`src/rtl/adsr_mngt_pkg.sv`:
```
// adsr_mngt_pkg: shared envelope state encodings, widths and step helpers
package adsr_mngt_pkg;

    typedef enum logic [2:0] {
        BLANK   = 3'd0,
        ATTACK  = 3'd1,
        DECAY   = 3'd2,
        SUSTAIN = 3'd3,
        RELEASE = 3'd4
    } state_t;

    localparam int VOL_W         = 18;
    localparam int RATE_W        = 7;
    localparam logic [VOL_W-1:0] VOL_MAX = 18'h3FFFF;
    localparam int RATE_SHIFT    = 4;
    localparam int SUSTAIN_SHIFT = 11;

    // Per-sample step: rate scaled by 16, zero-extended to the volume width.
    function automatic logic [VOL_W-1:0] rate_step(input logic [RATE_W-1:0] r);
        return {{(VOL_W-RATE_W-RATE_SHIFT){1'b0}}, r, {RATE_SHIFT{1'b0}}};
    endfunction

    function automatic logic [VOL_W-1:0] sustain_level(input logic [RATE_W-1:0] s);
        return {s, {SUSTAIN_SHIFT{1'b0}}};
    endfunction

endpackage

```
`src/rtl/adsr_next.sv`:
```
// adsr_next: combinational next envelope state/volume for one voice sample
// Inputs : i_state, i_volume, i_note_pressed, i_note_released, sustain_value,
//          attack_rate, decay_rate, release_rate
// Outputs: o_state, o_volume, o_note_pressed, o_note_released
module adsr_next
    import adsr_mngt_pkg::*;
(
    input  logic [2:0]        i_state,
    input  logic [VOL_W-1:0]  i_volume,
    input  logic              i_note_pressed,
    input  logic              i_note_released,
    input  logic [RATE_W-1:0] sustain_value,
    input  logic [RATE_W-1:0] attack_rate,
    input  logic [RATE_W-1:0] decay_rate,
    input  logic [RATE_W-1:0] release_rate,
    output logic [2:0]        o_state,
    output logic [VOL_W-1:0]  o_volume,
    output logic              o_note_pressed,
    output logic              o_note_released
);

    logic [VOL_W-1:0] a_step, d_step, r_step, level;
    logic [VOL_W:0]   a_sum, d_floor;
    logic             a_top, d_done, r_done;

    // Sums are one bit wider so the saturation tests never see a wrapped value.
    always_comb begin
        a_step  = rate_step(attack_rate);
        d_step  = rate_step(decay_rate);
        r_step  = rate_step(release_rate);
        level   = sustain_level(sustain_value);
        a_sum   = {1'b0, i_volume} + {1'b0, a_step};
        d_floor = {1'b0, level} + {1'b0, d_step};
        a_top   = (attack_rate == '0) || (a_sum >= {1'b0, VOL_MAX});
        d_done  = (decay_rate == '0) || ({1'b0, i_volume} <= d_floor);
        r_done  = (release_rate == '0) || (i_volume <= r_step);
    end

    // Every legal path consumes both flags, so they leave as zero; a corrupt
    // state is squashed to silence ahead of any pending event.
    always_comb begin
        o_state         = BLANK;
        o_volume        = '0;
        o_note_pressed  = 1'b0;
        o_note_released = 1'b0;
        if (i_state > RELEASE) begin
            o_state = BLANK;
        end else if (i_note_pressed) begin
            o_state  = ATTACK;
            o_volume = i_volume;
        end else if (i_note_released && i_state inside {ATTACK, DECAY, SUSTAIN}) begin
            o_state  = RELEASE;
            o_volume = i_volume;
        end else begin
            case (i_state)
                ATTACK: begin
                    o_state  = a_top ? DECAY : ATTACK;
                    o_volume = a_top ? VOL_MAX : a_sum[VOL_W-1:0];
                end
                DECAY: begin
                    o_state  = d_done ? SUSTAIN : DECAY;
                    o_volume = d_done ? level : i_volume - d_step;
                end
                SUSTAIN: begin
                    o_state  = SUSTAIN;
                    o_volume = level;
                end
                RELEASE: begin
                    o_state  = r_done ? BLANK : RELEASE;
                    o_volume = r_done ? '0 : i_volume - r_step;
                end
                default: begin
                    o_state  = BLANK;
                    o_volume = '0;
                end
            endcase
        end
    end

endmodule

```
`src/rtl/adsr_mngt.sv`:
```
// adsr_mngt: one-cycle registered ADSR envelope update for a voice record
// Inputs : clk, rst (async, active low), i_valid, i_state, i_volume,
//          i_note_pressed, i_note_released, sustain_value, attack/decay/release_rate
// Outputs: o_valid, o_state, o_volume, o_note_pressed, o_note_released
module adsr_mngt
    import adsr_mngt_pkg::*;
(
    input  logic              clk,
    input  logic              rst,
    input  logic              i_valid,
    input  logic [2:0]        i_state,
    input  logic [VOL_W-1:0]  i_volume,
    input  logic              i_note_pressed,
    input  logic              i_note_released,
    input  logic [RATE_W-1:0] sustain_value,
    input  logic [RATE_W-1:0] attack_rate,
    input  logic [RATE_W-1:0] decay_rate,
    input  logic [RATE_W-1:0] release_rate,
    output logic              o_valid,
    output logic [2:0]        o_state,
    output logic [VOL_W-1:0]  o_volume,
    output logic              o_note_pressed,
    output logic              o_note_released
);

    logic [2:0]       n_state;
    logic [VOL_W-1:0] n_volume;
    logic             n_pressed, n_released;

    adsr_next u_next (
        .i_state         (i_state),
        .i_volume        (i_volume),
        .i_note_pressed  (i_note_pressed),
        .i_note_released (i_note_released),
        .sustain_value   (sustain_value),
        .attack_rate     (attack_rate),
        .decay_rate      (decay_rate),
        .release_rate    (release_rate),
        .o_state         (n_state),
        .o_volume        (n_volume),
        .o_note_pressed  (n_pressed),
        .o_note_released (n_released)
    );

    // The record registers only load on a valid sample; otherwise they hold.
    always_ff @(posedge clk or negedge rst) begin
        if (!rst) begin
            o_valid         <= 1'b0;
            o_state         <= BLANK;
            o_volume        <= '0;
            o_note_pressed  <= 1'b0;
            o_note_released <= 1'b0;
        end else begin
            o_valid <= i_valid;
            if (i_valid) begin
                o_state         <= n_state;
                o_volume        <= n_volume;
                o_note_pressed  <= n_pressed;
                o_note_released <= n_released;
            end
        end
    end

endmodule

```
`config.mk`:
```
export PLATFORM = asap7
export DESIGN_NAME = adsr_mngt
export DESIGN_NICKNAME = d
export VERILOG_FILES = /design/src/rtl/adsr_mngt_pkg.sv /design/src/rtl/adsr_next.sv /design/src/rtl/adsr_mngt.sv
export SDC_FILE = /design/constraint.sdc
export NUM_CORES = 1
export LEC_CHECK = 0
export ABC_AREA = 1
export ABC_CLOCK_PERIOD_IN_PS = 560
export CAP_MARGIN = 25
export CORE_MARGIN = 3
export CORE_UTILIZATION = 46
export CORNER = BC
export CTS_BUF_LIST = BUFx8_ASAP7_75t_R
export DETAILED_ROUTE_END_ITERATION = 12
export DONT_BUFFER_PORTS = 1
export HOLD_SLACK_MARGIN = 15.0
export PLACE_DENSITY = 0.63
export SKIP_CTS_REPAIR_TIMING = 1
export SLEW_MARGIN = 5
export SYNTH_ARGS = -nofsm -noshare
export SYNTH_HDL_FRONTEND = slang
export SYNTH_SLANG_ARGS = --single-unit
```
`constraint.sdc`:
```
# times in ps, capacitances in fF
create_clock -name clk -period 560 [get_ports clk]
set_input_delay 56 -clock clk [delete_from_list [all_inputs] [get_ports clk]]
set_output_delay 56 -clock clk [all_outputs]
set_load 1 [all_outputs]
```
* Word-level counts from Yosys, hierarchy flattened
Index checks and enable logic that the tools add are counted.
** Operators by class
- Shifts and indexed selects :: 0
- Div/mod/pow operators :: 0
- Mux-type cells :: 14
- Order comparisons :: 4
- Multipliers :: 0
- Bitwise operators :: 0
- Add/subtract/negate cells :: 4
- Reductions and logical operators :: 8
- Equality and inequality tests :: 4
** Operator list (number)
- 18-bit two-way mux :: 6
- 18-bit case mux with 4 select lines :: 1
- 18-bit by 11-bit adder with 19-bit output :: 2
- 18-bit by 11-bit subtractor with 18-bit output :: 2
- 7-bit logical NOT :: 3
- 19-bit by 18-bit >= comparator with 1-bit output, second input constant :: 1
- 18-bit by 19-bit <= comparator with 1-bit output :: 1
- 18-bit by 11-bit <= comparator with 1-bit output :: 1
- 3-bit two-way mux :: 4
- 3-bit case mux with 4 select lines :: 1
- 3-bit by 2-bit equality test with 1-bit output, second input constant :: 2
- 3-bit by 1-bit equality test with 1-bit output, second input constant :: 1
- 3-bit equality test, second input constant :: 1
- 3-bit > comparator, second input constant :: 1
- 1-bit logical OR :: 3
- 3-bit nonzero test :: 1
- 2-bit two-way mux :: 1
- 1-bit logical AND :: 1
- 1-bit two-way mux :: 1
** Word-level totals
- Logic and storage cells :: 37
- Flip-flop bits (word level) :: 22
- Memory bits (writable) :: 0
- Bits of input ports :: 54
- Memories :: 0
- ROM bits :: 0
- Bits in latches :: 0
- Output and inout port bits :: 24

* Logic depth before layout (Yosys ltp)
Gate-level depths: netlist of run 1.
- Word-level depth :: 8
- Mapped depth :: 19
- Mapped depth without buffers :: 17

* Modules after synthesis
From an unflattened synthesis of run 1, not the netlist that was laid out.
** Unflattened totals
- Cell total of the unflattened synthesis :: 539
- Area total of the unflattened synthesis :: 60.755 µm²
** Modules (own cells, without submodules)
- adsr_next :: seq. area each 0.000 µm², times used 1, cells each 439, area each 44.382 µm²
- adsr_mngt :: seq. area each 9.098 µm², times used 1, cells each 100, area each 16.373 µm²

* Worst setup path after synthesis of run 1
OpenSTA, ideal clock, no wires.
- Path type :: input-to-reg
- From :: input port i_volume[4]
- To :: register o_volume[9]
- Data arrival time :: 302.8 ps
- Cell stages on the path :: 19
- Path buffers :: 2
- Required time :: 544.9 ps
- Setup slack :: 242.2 ps
- Setup time :: 15.1 ps
- Cells stage by stage :: BUFx3 -> NAND2x1 -> INVx1 -> FAx1 -> NOR2x1 -> AND3x1 -> NAND2x1 -> NOR2x1 -> NAND2x1 -> NOR2x1 -> NAND2x1 -> NOR2x1 -> NAND2x1 -> OAI21x1 -> INVx2 -> OAI21x1 -> BUFx6f -> NOR2x1 -> OAI21x1
** On the way
- Cells in the longest elaborated chain, start to end :: 8
- Elaborated cells on any way between the ends :: 16
- Classes of those cells :: 3 x add/sub; 3 x order compare; 7 x mux; 3 x reduce/logical
** Ends and longest elaborated chain
- from (decl) :: RTL line adsr_mngt.sv:12 : input logic [VOL_W-1:0] i_volume,
- 18-bit by 11-bit adder with 19-bit output :: RTL line adsr_next.sv:32 : a_sum = {1'b0, i_volume} + {1'b0, a_step};
- 19-bit by 18-bit >= comparator with 1-bit output :: RTL line adsr_next.sv:34 : a_top = (attack_rate == '0) || (a_sum >= {1'b0, VOL_MAX});
- 1-bit logical OR :: RTL line adsr_next.sv:34
- 18-bit two-way mux :: RTL line adsr_next.sv:58 : o_volume = a_top ? VOL_MAX : a_sum[VOL_W-1:0];
- 18-bit case mux with 4 select lines (*) :: RTL line adsr_next.sv:55 : case (i_state)
- 18-bit two-way mux (*) :: RTL line adsr_next.sv:51 : end else if (i_note_released && i_state inside {ATTACK, DECAY, SUSTAIN}) begin
- 18-bit two-way mux (*) :: RTL line adsr_next.sv:48 : end else if (i_note_pressed) begin
- 18-bit two-way mux (*) :: RTL line adsr_next.sv:46 : if (i_state > RELEASE) begin
- to (signal assigned) :: RTL line adsr_mngt.sv:57 : o_volume <= n_volume;
- to (decl) :: RTL line adsr_mngt.sv:21 : output logic [VOL_W-1:0] o_volume,
Mark *: on every way between the ends. The rest lies on a longest branch, timed or not.
A chain may end at the register's enable or synchronous reset.

* Worst setup path in the final report of run 1
- From :: input port i_volume[4]
- To :: register o_volume[4]
** On the way
- Cells in the longest elaborated chain, start to end :: 8
- Elaborated cells on any way between the ends :: 16
- Classes of those cells :: 3 x add/sub; 3 x order compare; 7 x mux; 3 x reduce/logical
** Ends and longest elaborated chain (RTL line)
- 18-bit by 11-bit adder with 19-bit output :: adsr_next.sv:32
- 19-bit by 18-bit >= comparator with 1-bit output :: adsr_next.sv:34
- 1-bit logical OR :: adsr_next.sv:34
- 18-bit two-way mux :: adsr_next.sv:58
- 18-bit case mux with 4 select lines :: adsr_next.sv:55
- 18-bit two-way mux :: adsr_next.sv:51
- 18-bit two-way mux (*) :: adsr_next.sv:48
- 18-bit two-way mux (*) :: adsr_next.sv:46
Marked as above.

==> impl_summary.txt, run 1 <==
----------------------------------------------------
[Floorplan]
  Die area ... 299 um^2
  Area of the core ... 121 um^2
  Row Count ... 40
  Vert. Die Dim ... 17.3 um
  Initial core utilization ... 0.483
  Floorplan die width ... 17.3 um
  Top-level I/O count ... 78

[Logic synthesis]
  Proportion of synthesized flip-flops having asynchronous set or reset ... 1.00
  Mapped Area ... 58.6 um^2
  Dominant register cell in the synthesized netlist ... DFFASRHQNx1_ASAP7_75t_R
  Portion of the post-synthesis area used by sequential elements ... 0.142
  Mean cell area of the mapped netlist ... 0.108 um^2
  Most common library cells after synthesis ... INVx1_ASAP7_75t_R, NAND2x1_ASAP7_75t_R, NOR2x1_ASAP7_75t_R, AO21x1_ASAP7_75t_R, OAI21x1_ASAP7_75t_R
  Count of yosys warnings during synthesis ... 1
  Synthesis-stage register bit count ... 22
  Top-count cell post-synth ... INVx1_ASAP7_75t_R
  Largest cells by area after synthesis ... DFFASRHQNx1_ASAP7_75t_R, NAND2x1_ASAP7_75t_R, NOR2x1_ASAP7_75t_R
  Share of Yosys cell area claimed by the top area cell type ... 0.142
  Top cell type by total area after synthesis ... DFFASRHQNx1_ASAP7_75t_R
  Number of cells produced by synthesis ... 541
  Number of unique standard cell types used by synthesis ... 38

[Clock tree]
  CTS root buffer ... BUFx8_ASAP7_75t_R
  Clock buffers created by TritonCTS ... 3
  Worst-skew pair later-pin latency ... 34 ps
  Clock edge transition at the registers on the reported setup and hold paths ... 12 ps
  H-tree Lvls ... 1
  TritonCTS clock tree ... done
  Deepest clock path buffer count ... 2
  Clock tree sinks ... 22

[Min path]
  Hold Path Stages ... 2
  Hold Path Sink ... o_volume[3]
  Startpoint of the most critical hold path ... i_volume[3]
  Worst Hold Class ... input pin to flip-flop

[Cells and area]
  Filler Cells Inserted ... 701
  Diode insertion count for antenna repair ... 0
  Nets@finish ... 606
  Fraction of final layout cells sized beyond drive strength 1 ... 0.196
  Final design instance area without fill ... 60.6 um^2
  Area growth syn-to-layout ... 3.41%

[Worst setup path]
  Setup slack of the most critical reg-to-reg path ... 467 ps
  CP max-delay cell ... FAx1_ASAP7_75t_R
  Critical path arrival ... 318 ps
  Worst-case reg-to-reg path depth ... 3
  Largest incremental delay on the critical path ... 53 ps
  Maximum net fanout on the critical path ... 11
  Capture point of the worst reg-to-reg path ... o_volume[1]
  Launching point of the worst reg2reg path ... o_volume[1]
  CP delay by family, top ... simple AND/OR/NAND/NOR gates
  Startpoint type of the worst setup path ... input pin
  Cell-by-cell listing of the critical path ... NAND2x1, INVx1, FAx1, NOR2x1, AND3x1, NAND2x1, NOR2x1, NAND2x1, NOR2x1, NAND2x1, NOR2x1, NAND2x1, OAI21x1, INVx2, OAI21x1, NOR2x1, OAI21x1
  Buffers and inverters on the worst path ... 2
  Critical Path RT ... 581 ps
  Worst Setup End Kind ... flip-flop
  Setup Crit Path Kind ... input pin to flip-flop

[GRT]
  Via count of the first global-routing pass ... 4032
  Sum of overflow across all layers after global routing ... 0
  Gr usage total ... 0.0565
  Global-route wire length before repair ... 2160 um
  Largest net degree at the start of global routing ... 23

[Routing]
  Post-DR wirelength/cell ... 2.30 um
  Number of nets with antenna violations after routing ... 0
  Routed WL ... 1440 um
  Remaining routing DRC violations ... 0
  Number of iterations in the first detailed-routing pass ... 4
  Via/cell ratio ... 6.81
  Count of routing violations after the opening detailed-route iteration ... 65
  Via count ... 4268

[Placement]
  Placer congestion estimate ... 0.588
  Cell area after placement ... 59.8 um^2
  IO buf count ... 0
  Post-DP HPWL ... 1280 um

[Power]
  Final Power ... 235 uW
  Cell area power density ... 3890 mW/mm^2
  Leak Pwr ... 35.7 nW
  Maximum vdd drop ... 2.63 mV

[STA]
  Final Cycle Share ... 0.532
  Worst-case headroom to the max-slew limit ... 0.549
  Setup TNS ... 0 ps
  Pin slew with the least headroom to its limit ... 144 ps
  Total count of max-transition violations in the final report ... 0
  Worst clock skew on the final layout ... 0 ps
  RSZ-0062 raised after global routing ... no
  Final hold viol count ... 0
  Min Clock Period, post-route ... 298 ps
  # setup viols final ... 0
  Fmax ... 3.36 GHz

[Flow run]
  Number of max-capacitance violations reported ... 0

[Outcome]
  Outcome ... finished, final reports clean

----------------------------------------------------
==> cells by family after synthesis <==
| kind of cell | after synthesis | share of synthesized area |
|---|---|---|
| buffers and inverters | 115 | 0.106 |
| xor gates and xnor gates | 52 | 0.143 |
| AOI/OAI and AO/OA | 140 | 0.261 |
| other | 2 | 0.00149 |
| DFF | 22 | 0.142 |
| and+or+nand+nor | 203 | 0.326 |
| adders and majority gates | 7 | 0.0194 |
==> final cells by class <==
cell class,instances,area [um^2],share of cell area
clock buffer,3,0.525,0.00867
inverter,93,4.18,0.0691
multi-input combinational,402,43.9,0.725
sequential,22,8.34,0.138
tap,80,2.33,0.0385
tie,24,1.05,0.0173
timing repair buffer,3,0.219,0.00361
==> registers in the layout (all words and copies together), names as in the netlist <==
register  cells
o_state       3
o_valid       1
o_volume     18
==> report_power, final <==
group | switching, mW | internal (mW) | total, mW
Combinational | 0.0777 | 0.0626 | 0.140
Sequential | 0.00214 | 0.0505 | 0.0527
Clock | 0.0180 | 0.0244 | 0.0424
Total | 0.0979 | 0.137 | 0.235
==> metrics by stage <==
stage               utilization  hold WS [ps]  worst slack, ps  instances
finish                    0.499          21.3              262        627
global route              0.499          20.3              249        627
CTS                       0.497          2.19              264        624
detailed placement        0.493          38.5              228        621
global placement          0.493          38.0              233        621
floorplan                     -          36.8              242        563
==> layer usage <==
layer / GRT usage / wire (um)
M5: 0.0206 / 80
M4: 0.0338 / 199
M2: 0.112 / 510
M6: 0 / 0
M7: 0 / 0
M3: 0.110 / 649
==> cells in the final DEF, fill, tap and decap left out, types with 2 or more instances in the layout <==
cell type	synthesis	final
TIEHIx1_ASAP7_75t_R	1	22
OA22x2_ASAP7_75t_R	3	3
OA21x2_ASAP7_75t_R	14	14
OAI21x1_ASAP7_75t_R	43	43
NOR2x1_ASAP7_75t_R	69	69
NAND3x1_ASAP7_75t_R	12	12
AOI22x1_ASAP7_75t_R	6	6
OAI22x1_ASAP7_75t_R	2	2
AOI21x1_ASAP7_75t_R	24	24
OR3x1_ASAP7_75t_R	2	2
NAND2x1_ASAP7_75t_R	71	71
OR4x1_ASAP7_75t_R	2	2
AND3x1_ASAP7_75t_R	22	22
NOR3x1_ASAP7_75t_R	3	3
MAJx2_ASAP7_75t_R	4	4
INVx2_ASAP7_75t_R	8	8
NAND2x2_ASAP7_75t_R	3	3
AND2x2_ASAP7_75t_R	16	16
FAx1_ASAP7_75t_R	3	3
DFFASRHQNx1_ASAP7_75t_R	22	22
BUFx2_ASAP7_75t_R	14	3
AO21x1_ASAP7_75t_R	43	43
TIELOx1_ASAP7_75t_R	1	2
BUFx8_ASAP7_75t_R	0	3
XNOR2x2_ASAP7_75t_R	16	16
XOR2x2_ASAP7_75t_R	35	35
INVx1_ASAP7_75t_R	85	85
==> how the worst max path moves through the flow <==
stage | start | end | slack (ps) | cells after the start
2_1_floorplan | i_volume[4] | o_volume[9] | 242 | 19
3_3_place_gp | i_volume[4] | o_volume[6] | 233 | 17
3_5_place_dp | i_volume[4] | o_volume[4] | 228 | 17
4_1_cts | i_volume[4] | o_volume[4] | 264 | 17
5_1_grt | i_volume[4] | o_volume[4] | 249 | 17
6_report | i_volume[4] | o_volume[4] | 262 | 17
Power figures use the tool's default switching activity.
==> inputs of run 2 (changes only) <==
--- a/config.mk
+++ b/config.mk
@@ -6,7 +6,7 @@
 export NUM_CORES = 1
 export LEC_CHECK = 0
 export ABC_AREA = 1
-export ABC_CLOCK_PERIOD_IN_PS = 560
+export ABC_CLOCK_PERIOD_IN_PS = 290
 export CAP_MARGIN = 25
 export CORE_MARGIN = 3
 export CORE_UTILIZATION = 46
==> constraint.sdc (replaced) <==
# times in ps, capacitances in fF
create_clock -name clk -period 290 [get_ports clk]
set_input_delay 29 -clock clk [delete_from_list [all_inputs] [get_ports clk]]
set_output_delay 29 -clock clk [all_outputs]
set_load 1 [all_outputs]
==> impl_summary.txt, run 2 (synthesized netlist as in run 1, its figures left out) <==
----------------------------------------------------
[Power]
  Proportion of power drawn by the clock network ... 0.174
  Leak Pwr ... 37.2 nW
  Gate power share ... 0.607
  Sequential share of power ... 0.220
  Switching part of the total power ... 0.413
  Maximum vdd drop ... 5.73 mV
  Cell area power density ... 7420 mW/mm^2
  Net switching power ... 191 uW
  Int Pwr ... 272 uW
  Final Power ... 463 uW

[Clock tree]
  CTS root buffer ... BUFx8_ASAP7_75t_R
  H-tree Lvls ... 1
  Clock buffers created by TritonCTS ... 3
  Deepest clock path buffer count ... 2
  Clock tree sinks ... 22
  Worst-skew pair later-pin latency ... 34 ps
  Clock edge transition at the registers on the reported setup and hold paths ... 11 ps
  TritonCTS clock tree ... done

[GRT]
  Gr usage total ... 0.0571
  GR Util M4 ... 0.0338
  Largest net degree at the start of global routing ... 23
  M2 capacity usage during global routing ... 0.114
  Sum of overflow across all layers after global routing ... 0
  Most Used Layer, Global Route ... M2
  Via count of the first global-routing pass ... 4035
  Global-route wire length before repair ... 2190 um
  Global Route M3 Usage ... 0.108

[Placement]
  Placer congestion estimate ... 0.591
  Post-DP HPWL ... 1280 um
  IO buf count ... 0

[STA]
  Final hold viol count ... 0
  Fmax ... 4.14 GHz
  RSZ-0062 raised after global routing ... no
  Total count of max-transition violations in the final report ... 0
  Worst clock skew on the final layout ... 0 ps
  Final Hold Slack ... 14.9 ps
  Worst-case headroom to the max-slew limit ... 0.563
  Min Clock Period, post-route ... 242 ps
  Final Cycle Share ... 0.833
  # setup viols final ... 0
  Pin slew with the least headroom to its limit ... 140 ps
  Setup TNS ... 0 ps

[Worst setup path]
  CP max-delay cell ... NOR2x1_ASAP7_75t_R
  Startpoint type of the worst setup path ... input pin
  Worst Setup End Kind ... flip-flop
  Critical path arrival ... 261 ps
  Setup Crit Path Kind ... input pin to flip-flop
  CP delay by family, top ... compound AO/OA/AOI/OAI gates
  Maximum net fanout on the critical path ... 8
  Critical Path RT ... 310 ps
  Largest incremental delay on the critical path ... 23 ps
  Buffers and inverters on the worst path ... 4
  Cell-by-cell listing of the critical path ... BUFx2, INVx1, NOR2x1, AO21x1, INVx1, OA21x2, AND2x2, OAI21x1, NAND2x2, NOR2x1, OAI21x1, AOI21x1, NAND2x1, BUFx2, NAND3x1

[Cells and area]
  Area growth syn-to-layout ... 6.65%
  Most frequent cells in the layout ... INVx1_ASAP7_75t_R, NAND2x1_ASAP7_75t_R, NOR2x1_ASAP7_75t_R
  Fraction of final layout cells sized beyond drive strength 1 ... 0.233
  Regs by FF count ... o_volume: 18 flops, o_state: 3 flops, o_valid: 1 flops
  Most common cell after layout, fill and taps aside ... INVx1_ASAP7_75t_R
  Filler Cells Inserted ... 721
  Largest Register ... o_volume
  Diode insertion count for antenna repair ... 0
  Largest register FFs ... 18
  Nets@finish ... 630

[Routing]
  Post-DR wirelength/cell ... 2.26 um
  Count of routing violations after the opening detailed-route iteration ... 72
  Via count ... 4422
  Remaining routing DRC violations ... 0
  Via/cell ratio ... 6.79
  Routed WL ... 1470 um
  Number of nets with antenna violations after routing ... 0
  Number of iterations in the first detailed-routing pass ... 4

[Floorplan]
  Top-level I/O count ... 78
  Vert. Die Dim ... 17.3 um
  Row Count ... 40
  Initial core utilization ... 0.483
  Die area ... 299 um^2
  Area of the core ... 121 um^2
  Floorplan die width ... 17.3 um

[Min path]
  Worst Hold Class ... input pin to flip-flop

[Outcome]
  Outcome ... finished, final reports clean

[Flow run]
  Number of max-capacitance violations reported ... 0

----------------------------------------------------
==> run 2: power groups by stage <==
stage | Combinational [mW] | Clock (mW) | Sequential, mW
6_report | 0.281 | 0.0805 | 0.102
5_1_grt | 0.295 | 0.0859 | 0.102
4_1_cts | 0.271 | 0.0825 | 0.102
3_5_place_dp | 0.271 | 0 | 0.104
3_3_place_gp | 0.269 | 0 | 0.103
2_1_floorplan | 0.264 | 0 | 0.103
==> run 2: area by class of cell <==
class                      instances  area, um^2  area share
inverter                          93        4.20      0.0672
clock buffer                       3       0.525     0.00841
timing repair buffer              27        2.04      0.0327
sequential                        22        8.34       0.134
tap                               80        2.33      0.0374
multi-input combinational        402        44.0       0.704
tie                               24        1.05      0.0168
==> run 2: per-layer routing <==
metal / part of all wire / wire (um) / vias to the layer above
M1: - / - / 1745
M2: 0.36 / 530 / 2383
M3: 0.44 / 652 / 243
M4: 0.13 / 198 / 51
M5: 0.062 / 91 / 0
M6: 0 / 0 / 0
M7: 0 / 0 / -
==> run 2: worst min-delay path, cell delays in order <==
cell                 delay (ps)
INVx1_ASAP7_75t_R             9
AO21x1_ASAP7_75t_R           16
OAI21x1_ASAP7_75t_R           6
==> run 2: path summary, 6_finish.rpt <==
path | from | end | slack [ps] | cells past startpoint
worst max-delay path | i_volume[7] | o_volume[1] | 48 | 15
worst min-delay path | i_volume[8] | o_volume[8] | 15 | 3
worst max register to register | o_volume[2] | o_volume[2] | 190 | 4
worst min register to register | o_volume[13] | o_volume[13] | 38 | 1
max in group asynchronous | rst | o_volume[13] | 260 | 2
min in group asynchronous | rst | o_volume[0] | 15 | 2
==> run 2: stage by stage <==
| step | utilization | area [um^2] | setup slack, ps | std cells |
|---|---|---|---|---|
| 3_3_place_gp | 0.497 | 60.3 | 20.3 | 626 |
| 5_1_grt | 0.515 | 62.4 | 34.7 | 651 |
| 6_report | 0.515 | 62.4 | 48.4 | 651 |
| 3_5_place_dp | 0.497 | 60.3 | 14.1 | 626 |
| 2_1_floorplan | - | 59.6 | 1.74 | 563 |
| 4_1_cts | 0.502 | 60.8 | 50.1 | 629 |
